==> src/rtl/fft_pkg.sv <==
// Shared definitions for the SDF FFT stages: FSM encoding plus the rounding and
// saturation helpers, which operate on 64-bit signed intermediates.
package fft_pkg;

  localparam logic [1:0] ST_FILL   = 2'd0;
  localparam logic [1:0] ST_FIRST  = 2'd1;
  localparam logic [1:0] ST_SECOND = 2'd2;

  // Round half up, then arithmetic shift right by sh (sh >= 1).
  function automatic logic signed [63:0] fn_round_shr(input logic signed [63:0] v, input int sh);
    logic signed [63:0] bias;
    bias = 64'sd1 <<< (sh - 1);
    return (v + bias) >>> sh;
  endfunction

  function automatic logic fn_ovf(input logic signed [63:0] v, input int w);
    logic signed [63:0] hi;
    logic signed [63:0] lo;
    hi = (64'sd1 <<< (w - 1)) - 64'sd1;
    lo = -(64'sd1 <<< (w - 1));
    return (v > hi) || (v < lo);
  endfunction

  function automatic logic signed [63:0] fn_sat(input logic signed [63:0] v, input int w);
    logic signed [63:0] hi;
    logic signed [63:0] lo;
    hi = (64'sd1 <<< (w - 1)) - 64'sd1;
    lo = -(64'sd1 <<< (w - 1));
    if (v > hi) return hi;
    else if (v < lo) return lo;
    else return v;
  endfunction

endpackage

==> src/rtl/sdf_delay_line.sv <==
// Complex feedback delay of DEPTH samples; shifts only when en is high.
module sdf_delay_line #(
  parameter int DW    = 16,
  parameter int DEPTH = 16
) (
  input  logic                 clk,
  input  logic                 rst,
  input  logic                 en,
  input  logic signed [DW-1:0] din_r,
  input  logic signed [DW-1:0] din_i,
  output logic signed [DW-1:0] dout_r,
  output logic signed [DW-1:0] dout_i
);

  logic signed [DW-1:0] r_line_r [DEPTH];
  logic signed [DW-1:0] r_line_i [DEPTH];

  always_ff @(posedge clk or posedge rst) begin
    if (rst) begin
      for (int i = 0; i < DEPTH; i++) begin
        r_line_r[i] <= '0;
        r_line_i[i] <= '0;
      end
    end else if (en) begin
      r_line_r[0] <= din_r;
      r_line_i[0] <= din_i;
      for (int i = 1; i < DEPTH; i++) begin
        r_line_r[i] <= r_line_r[i-1];
        r_line_i[i] <= r_line_i[i-1];
      end
    end
  end

  assign dout_r = r_line_r[DEPTH-1];
  assign dout_i = r_line_i[DEPTH-1];

endmodule

==> src/rtl/r2sdf_stage.sv <==
// Radix-2 single-path delay-feedback FFT stage: butterfly on FIRST half-frame,
// twiddle multiply of the stored differences on SECOND half-frame.
module r2sdf_stage
  import fft_pkg::*;
#(
  parameter int DW    = 16,
  parameter int TW    = 8,
  parameter int FRAC  = 6,
  parameter int DEPTH = 16
) (
  input  logic                         clk,
  input  logic                         rst,
  input  logic                         in_valid,
  input  logic signed [DW-1:0]         in_r,
  input  logic signed [DW-1:0]         in_i,
  input  logic                         scale,
  output logic [$clog2(DEPTH)-1:0]     tw_addr,
  input  logic signed [TW-1:0]         tw_r,
  input  logic signed [TW-1:0]         tw_i,
  output logic                         out_valid,
  output logic signed [DW-1:0]         out_r,
  output logic signed [DW-1:0]         out_i,
  output logic                         ovf
);

  localparam int AW = $clog2(DEPTH);
  localparam int PW = DW + TW + 1;

  logic [1:0]           r_state;
  logic [AW-1:0]        r_cnt;
  logic                 r_out_valid;
  logic signed [DW-1:0] r_out_r, r_out_i;
  logic                 r_ovf;

  logic signed [DW-1:0] w_b_r, w_b_i, w_dl_din_r, w_dl_din_i;
  logic signed [DW:0]   w_sum_r, w_sum_i, w_dif_r, w_dif_i;
  logic signed [PW-1:0] w_mul_r, w_mul_i;
  logic signed [63:0]   w_sr, w_si, w_dr, w_di, w_pr, w_pi;
  logic                 w_ovf_now;

  sdf_delay_line #(.DW(DW), .DEPTH(DEPTH)) u_dl (
    .clk    (clk),
    .rst    (rst),
    .en     (in_valid),
    .din_r  (w_dl_din_r),
    .din_i  (w_dl_din_i),
    .dout_r (w_b_r),
    .dout_i (w_b_i)
  );

  // Butterfly at DW+1 bits so the carry is kept before optional halving.
  assign w_sum_r = (DW+1)'(in_r) + (DW+1)'(w_b_r);
  assign w_sum_i = (DW+1)'(in_i) + (DW+1)'(w_b_i);
  assign w_dif_r = (DW+1)'(w_b_r) - (DW+1)'(in_r);
  assign w_dif_i = (DW+1)'(w_b_i) - (DW+1)'(in_i);

  assign w_mul_r = PW'(w_b_r) * PW'(tw_r) - PW'(w_b_i) * PW'(tw_i);
  assign w_mul_i = PW'(w_b_r) * PW'(tw_i) + PW'(w_b_i) * PW'(tw_r);

  always_comb begin
    w_sr = scale ? fn_round_shr(64'(w_sum_r), 1) : 64'(w_sum_r);
    w_si = scale ? fn_round_shr(64'(w_sum_i), 1) : 64'(w_sum_i);
    w_dr = scale ? fn_round_shr(64'(w_dif_r), 1) : 64'(w_dif_r);
    w_di = scale ? fn_round_shr(64'(w_dif_i), 1) : 64'(w_dif_i);
    w_pr = fn_round_shr(64'(w_mul_r), FRAC);
    w_pi = fn_round_shr(64'(w_mul_i), FRAC);

    w_ovf_now = 1'b0;
    if (in_valid && r_state == ST_FIRST)
      w_ovf_now = fn_ovf(w_sr, DW) | fn_ovf(w_si, DW) | fn_ovf(w_dr, DW) | fn_ovf(w_di, DW);
    else if (in_valid && r_state == ST_SECOND)
      w_ovf_now = fn_ovf(w_pr, DW) | fn_ovf(w_pi, DW);

    w_dl_din_r = in_r;
    w_dl_din_i = in_i;
    if (r_state == ST_FIRST) begin
      w_dl_din_r = DW'(fn_sat(w_dr, DW));
      w_dl_din_i = DW'(fn_sat(w_di, DW));
    end
  end

  assign tw_addr = (r_state == ST_SECOND) ? r_cnt : '0;

  always_ff @(posedge clk or posedge rst) begin
    if (rst) begin
      r_state     <= ST_FILL;
      r_cnt       <= '0;
      r_out_valid <= 1'b0;
      r_out_r     <= '0;
      r_out_i     <= '0;
      r_ovf       <= 1'b0;
    end else begin
      r_out_valid <= in_valid && (r_state == ST_FIRST || r_state == ST_SECOND);
      r_ovf       <= r_ovf | w_ovf_now;
      if (in_valid) begin
        r_cnt <= r_cnt + AW'(1);
        if (r_state == ST_FIRST) begin
          r_out_r <= DW'(fn_sat(w_sr, DW));
          r_out_i <= DW'(fn_sat(w_si, DW));
        end else if (r_state == ST_SECOND) begin
          r_out_r <= DW'(fn_sat(w_pr, DW));
          r_out_i <= DW'(fn_sat(w_pi, DW));
        end
        // Counter wraps on the same sample that ends each half-frame.
        if (r_cnt == AW'(DEPTH - 1)) begin
          case (r_state)
            ST_FILL:   r_state <= ST_FIRST;
            ST_FIRST:  r_state <= ST_SECOND;
            ST_SECOND: r_state <= ST_FIRST;
            default:   r_state <= ST_FILL;
          endcase
        end
      end
    end
  end

  assign out_valid = r_out_valid;
  assign out_r     = r_out_r;
  assign out_i     = r_out_i;
  assign ovf       = r_ovf;

endmodule

==> config.mk <==
export PLATFORM = asap7
export DESIGN_NAME = r2sdf_stage
export DESIGN_NICKNAME = d
export VERILOG_FILES = /design/src/rtl/fft_pkg.sv /design/src/rtl/sdf_delay_line.sv /design/src/rtl/r2sdf_stage.sv
export SDC_FILE = /design/constraint.sdc
export NUM_CORES = 2
export LEC_CHECK = 0
export BUFFER_PORTS_ARGS = -buffer_cell BUFx2_ASAP7_75t_R
export CAP_MARGIN = 20
export CORE_MARGIN = 1
export CORE_UTILIZATION = 46
export CORNER = BC
export CTS_CLUSTER_SIZE = 14
export DETAILED_ROUTE_END_ITERATION = 6
export PLACE_DENSITY = 0.69
export RECOVER_POWER = 25
export SLEW_MARGIN = 20
export SYNTH_ARGS = -nofsm -noshare
export SYNTH_HDL_FRONTEND = slang
export SYNTH_SLANG_ARGS = --single-unit
export TNS_END_PERCENT = 100
==> constraint.sdc <==
# times in ps, capacitances in fF
create_clock -name clk -period 1425 [get_ports clk]
set_clock_uncertainty 20 [all_clocks]
set_input_delay 285 -clock clk [delete_from_list [all_inputs] [get_ports clk]]
set_output_delay 285 -clock clk [all_outputs]
set_load 1 [all_outputs]
Word level (Yosys, flattened, before mapping)

Cells that the tools add are included.

Bits in registers: 552
Input bits: 52
Output and inout port bits: 38
Logic and storage cells: 116

Add/subtract/negate cells: 13
$mul: 4
$lt $le $gt $ge: 12
Eq/ne operators: 3
Muxes and demuxes: 26
Bitwise logic cells: 5
Reduce and logical (&&, ||, !) cells: 15

Operators with widths:

| operator              | number |
|---|---|
| $mux 16               | 18 |
| $gt 64x16->1 const B  | 4 |
| $lt 64x16->1 const B  | 4 |
| $mux 64               | 4 |
| $mul 16x8->24         | 4 |
| $add 17x2->18 const B | 4 |
| $add 25x7->26 const B | 2 |
| $gt 20x16->1 const B  | 2 |
| $lt 20x16->1 const B  | 2 |
| $add 16x16->17        | 2 |
| $sub 16x16->17        | 2 |
| $add 24x24->25        | 1 |
| $sub 24x24->25        | 1 |
| $logic_or 1x1->1      | 7 |
| $or 1x1->1            | 5 |
| $add 4x1->4 const B   | 1 |
| $eq 4x4->1 const B    | 1 |
| $mux 4                | 1 |
| $pmux 2 s2            | 1 |
| $reduce_and 2->1      | 2 |
| $logic_and 1x1->1     | 3 |
| $eq 2x1->1 const B    | 1 |
| $eq 2x2->1 const B    | 1 |
| $logic_not 2->1       | 1 |
| 3 further kinds       | 4 |

Depth between registers and ports, before layout

Word-level depth: 10
Gate-level depth with buffers: 34
Gate-level depth less buffers: 31

Modules after synthesis

From an unflattened synthesis, not the netlist that was laid out.

Cells, all modules: 5316
Area, all modules: 698.207 µm²

By module, submodules not included:

| module         | times used | cells an instance | area an instance (µm²) | seq. area each (µm²) |
|---|---|---|---|---|
| r2sdf_stage    | 1          | 3600              | 383.556                | 15.163 |
| sdf_delay_line | 1          | 1716              | 314.651                | 194.089 |

Worst setup path before layout

OpenSTA, ideal clock, no wires.

Path kind: input port to flip-flop
Start point: input tw_r[1]
End point: register r_out_i[7], in the netlist out_i[7]
Library setup time: 5.4 ps
Arrival: 984.8 ps
Data required time: 1399.6 ps
Path slack: 414.9 ps
Cell stages on the path: 32
Path buffers: 5
Cells stage by stage: BUFx3 -> BUFx2 -> BUFx2 -> BUFx2 -> AND2x2 -> FAx1 -> INVx1 -> FAx1 -> INVx1 -> FAx1 -> INVx1 -> FAx1 -> INVx1 -> FAx1 -> INVx1 -> FAx1 -> INVx1 -> FAx1 -> MAJx2 -> OA21x2 -> OA211x2 -> OR4x1 -> AO22x1 -> OA21x2 -> OR4x1 -> AO31x2 -> OA31x2 -> OR2x2 -> BUFx6f -> AO21x1 -> OA211x2 -> AO21x1

Longest elaborated chain between the ends: 8
Elaborated cells between the ends (all ways): 9
Those cells by class: add/sub (2); mul (1); order compare (2); mux (4)

RTL lines:

| item                 | RTL line           | text |
|---|---|---|
| start, declared      | r2sdf_stage.sv:18  | `input logic signed [TW-1:0] tw_r,` |
| $mul 16x8->24 (*)    | r2sdf_stage.sv:58  | `assign w_mul_i = PW'(w_b_r) * PW'(tw_i) + PW'(w_b_i) * PW'(tw_r);` |
| $add 24x24->25 (*)   | r2sdf_stage.sv:58  |  |
| $add 25x7->26 (*)    | fft_pkg.sv:13      | `return (v + bias) >>> sh;` |
| $lt 20x16->1         | fft_pkg.sv:30      | `else if (v < lo) return lo;` |
| $mux 16              | fft_pkg.sv:30      |  |
| $mux 16 (*)          | fft_pkg.sv:29      | `if (v > hi) return hi;` |
| $mux 16 (*)          | r2sdf_stage.sv:100 | `end else if (r_state == ST_SECOND) begin` |
| $mux 16 (*)          | r2sdf_stage.sv:97  | `if (r_state == ST_FIRST) begin` |
| end signal, assigned | r2sdf_stage.sv:99  | `r_out_i <= DW'(fn_sat(w_si, DW));` |
| end signal, assigned | r2sdf_stage.sv:102 | `r_out_i <= DW'(fn_sat(w_pi, DW));` |
| end, declared        | r2sdf_stage.sv:32  | `logic signed [DW-1:0] r_out_r, r_out_i;` |

Mark *: on every way between the ends. The rest lies on a longest branch, timed or not. The select of a mux whose other input is x is not followed.
A chain may end at the register's enable or synchronous reset.

Worst setup path in the final report

Start point: input tw_r[0]
End point: register r_out_i[9], in the netlist out_i[9]

The elaborated chain is that of the path after synthesis.

==> results by stage <==
Worst setup path:
- The data required time of the worst path is 1477 ps.
- The cell type of the slowest stage on the worst timing path is INVx1.
- For the worst setup path, the data arrival time is 1097 ps.
- In this run the critical register-to-register path is captured at out_i[9]$_DFFE_PP0P_.
- The number of cell instances on the worst register-to-register path is 28.
- In this design, the stage delay of the slowest critical-path cell is about 72 ps.
- The critical setup path kind is input pin to flop.
- In this design, the critical path's most frequently occurring cell is FAx1.
- The element type at the critical path start is an input pin.
- In this run the register-to-register setup slack is ~530 ps.
- The launching point of the worst reg2reg path is u_dl.dout_i[4]$_DFFE_PP0P_.
- The critical path endpoint category is a flop.
- Of all nets on the critical path, the largest fanout is 42.

Route:
- The total DRC errors in the routed layout is 0.
- The vias after detailed routing is 43.9k.
- The detailed router finished its first iteration with approximately 1.3k violations.
- In this run the remaining antenna-violating nets after routing total 0.
- The wire length reported by the detailed router is between 10000 and 15000 um.
- The first TritonRoute pass finished after 7 iterations.
- After detailed routing, the average wire length per cell comes to around 2.4 um.
- The mean number of vias per cell is approximately 7.2.

Clock network:
- TritonCTS created 45 clock buffers.
- For this design, the sink count on the clock tree is 552.
- The clock latency of the later-clocked register in the worst-skew pair is about 84 ps.
- The CTS tree is built.
- The maximum level of the CTS H-tree is 2.
- The post-cts repair resize count is 0.
- The clock passes through at most 3 buffers.
- The number of setup buffers added after CTS is 0.
- The quantity of hold-fixing buffers added after cts is 0.
- The clock tree root driver cell is BUFx8.
- After clock tree synthesis, the clock-pin slew on the worst setup and hold paths is 11 ps.

Cells and area:
- The share of the core filled with cells in the final layout is 0.488.
- The filler cells instantiated in the layout total 7358.
- In the final layout, the share of cells above drive strength 1 is 0.309.
- The cell area after layout is a little over 700 sq um.
- In the layout the commonest cells are 1156 x INVx1, 635 x NAND2x1, 552 x DFFASRHQNx1, 552 x TIEHIx1, 528 x OA21x2.
- The library cell used most frequently in the layout, excluding fill and tap cells, is INVx1.
- The number of antenna diodes in the final layout is 0.
- From synthesis to final layout, the design area changed by 5.48%.
- The final layout contains a little over 6k nets.

Synthesis:
- Of the total synthesized cell area, the portion taken by full adders, half adders and majority gates is 0.162.
- For this run, the number of Yosys warnings is 1.
- The number of storage elements in the synthesis netlist is around 550.
- The average cell area after synthesis is between 0.1 and 0.15 sq um.
- The xor and xnor area share after synthesis is 0.0733.
- The number of different library cells in the post-synthesis netlist is 47.
- The fraction of the yosys area taken by sequential cells is 0.311.
- The simple-gate share of the synthesized area is 0.191.
- The cell area that synthesis handed to floorplanning was between 600 and 700 sq um.
- Synthesis produced a netlist whose cell count is between 5k and 6k.
- The top flip-flop cell by instance count after synthesis is DFFASRHQNx1.
- The compound-gate portion of the synthesized area is 0.154.
- After synthesis, the largest family of logic cells by area is simple AND/OR/NAND/NOR gates.
- After synthesis, the share of flip-flops with an asynchronous set or reset is 1.00.

GRT:
- The global-route wire length before repair is roughly 22000 um.
- The via count of the first global-routing pass is a little over 40k.
- The largest net degree at the start of global routing is 137.
- For this run, the total global-route usage over all layers was measured as 0.107.
- The final global-route overflow total is 0.

Floorplanning:
- The floorplan has about 140 rows.
- The core region is about 1500 sq um.
- The die is about 40 um wide.
- The die covers ~1600 sq um.
- The initial utilization of the core area, before any placement, comes to 0.463.
- The die span in y is 40.3 um.
- 90 I/O pins were placed.

Placed design:
- Detailed placement finished with a half-perimeter wire length of ~11000 um.
- The area after detailed placement is 695 sq um.
- The count of input and output buffers is 89.
- Routability-driven placement finished with a final weighted congestion of between 0.6 and 0.7.

Timing:
- The post-layout minimum cycle time is ~1000 ps.
- The worst pin sits at a relative slew slack of -0.424.
- Of the available clock period, the critical path in the final layout requires 0.733.
- The worst-margin pin slew is 456 ps.
- The number of pins exceeding their max-slew limit in the final report was about 240.
- The hold violation total from the final report came to 0.
- The total negative setup slack is 0 ps.
- Hold is met by between 15 and 20 ps.
- The maximum operating frequency is 957 MHz.
- Setup violations remaining at the end of the flow were counted as 0.
- Setup repair after global routing left no endpoint under its margin.

Min path:
- The terminating pin of the worst hold path is u_dl.r_line_i[36]$_DFFE_PP0P_.
- In this run the worst hold path is classified as flop to flop.
- The depth of the worst hold-timing path is 2.
- The launch point of the worst hold path is u_dl.r_line_i[52]$_DFFE_PP0P_.

Status:
- The checks that failed: capacitance limit, slew limit.
- The run finished, with violations left.

Run:
- The number of maximum-capacitance violations is 2.
==> state kept, by name, summed over array words and instances, names as in the netlist <==
name           count
r_cnt              4
ovf                1
u_dl.dout_i       16
out_i             16
out_valid          1
u_dl.dout_r       16
u_dl.r_line_r    240
out_r             16
u_dl.r_line_i    240
r_state            2
==> how the worst max path moves through the flow <==
stage	from	endpoint	slack [ps]	cells past startpoint
floorplan	rst	out_i[0]$_DFFE_PP0P_	56	1
global placement	tw_r[0]	out_i[13]$_DFFE_PP0P_	324	30
detailed placement	tw_r[0]	out_i[9]$_DFFE_PP0P_	321	30
CTS	tw_r[0]	out_i[9]$_DFFE_PP0P_	407	30
global route	tw_r[0]	out_i[9]$_DFFE_PP0P_	376	30
finish	tw_r[0]	out_i[9]$_DFFE_PP0P_	380	30
==> logic make-up after synthesis <==
| kind of cell | Yosys count |
|---|---|
| simple gates | 1447 |
| buf+inv | 1464 |
| xor+xnor | 308 |
| flops | 552 |
| fa+ha+maj | 575 |
| compound gates | 958 |
| other cells | 1 |
==> worst max-delay path: cells and delay by family <==
family	cells	cell delay, ps
AOI/OAI and AO/OA	10	238
and+or+nand+nor	5	116
xor gates and xnor gates	2	54
buffers and inverters	6	181
adders and majority gates	7	198
==> cell usage after synthesis, types with 3 or more instances <==
master	n	share of area
INVx1	1156	0.075
NAND2x1	635	0.082
DFFASRHQNx1	552	0.31
OA21x2	528	0.080
FAx1	464	0.14
AND2x2	455	0.059
BUFx2	289	0.031
XNOR2x2	196	0.047
AO21x1	127	0.016
MAJx2	111	0.022
XOR2x2	110	0.026
OA211x2	96	0.017
OR3x1	96	0.012
NOR2x1	72	0.0093
OR2x2	71	0.0092
AND3x1	57	0.0074
AOI21x1	51	0.0088
AO22x1	41	0.0080
OAI21x1	28	0.0048
AO221x1	24	0.0052
OR4x1	22	0.0033
AO32x1	21	0.0036
AND4x1	16	0.0024
OA22x2	10	0.0022
NOR3x1	9	0.0021
BUFx3	8	0.0010
BUFx6f	5	0.0011
NAND3x1	5	0.0012
OA31x2	5	0.0016
OAI22x1	5	0.0011
AND5x1	4	0.00069
AO31x2	4	0.0014
INVx2	4	0.00035
OA222x2	4	0.0010
OR5x1	4	0.00069
AO21x2	3	0.00045
AOI211x1	3	0.00078
AOI22x1	3	0.00065
==> cell type report <==
| cell class | count | area (sq um) | area share |
|---|---|---|---|
| multi-input cells | 3288 | 391 | 0.550 |
| flip-flops and latches | 552 | 209 | 0.294 |
| inverters | 1162 | 51.0 | 0.0718 |
| tie cells | 552 | 24.1 | 0.0340 |
| clock buffers | 46 | 13.8 | 0.0194 |
| well taps | 353 | 10.3 | 0.0145 |
| repair buffers | 114 | 9.77 | 0.0137 |
| clock inverters | 4 | 1.47 | 0.00207 |
==> metrics by stage <==
stage               worst slack [ps]  cells
floorplan                       56.4   5856
global placement                 324   6017
detailed placement               321   6017
CTS                              407   6067
global route                     376   6071
finish                           380   6071
==> routing by layer <==
| layer | up-vias | track usage | routed length [um] |
|---|---|---|---|
| M1 | 15400 | - | - |
| M2 | 25600 | 0.264 | 5210 |
| M3 | 2671 | 0.214 | 7020 |
| M4 | 217 | 0.0292 | 1820 |
| M5 | 6 | 0.0201 | 397 |
| M6 | 0 | 0 | 6 |
| M7 | - | 0 | 0 |
Power is left out: the tool's default activity adds up to more than one toggle a clock period on the data nets, which glitch-free logic cannot reach.
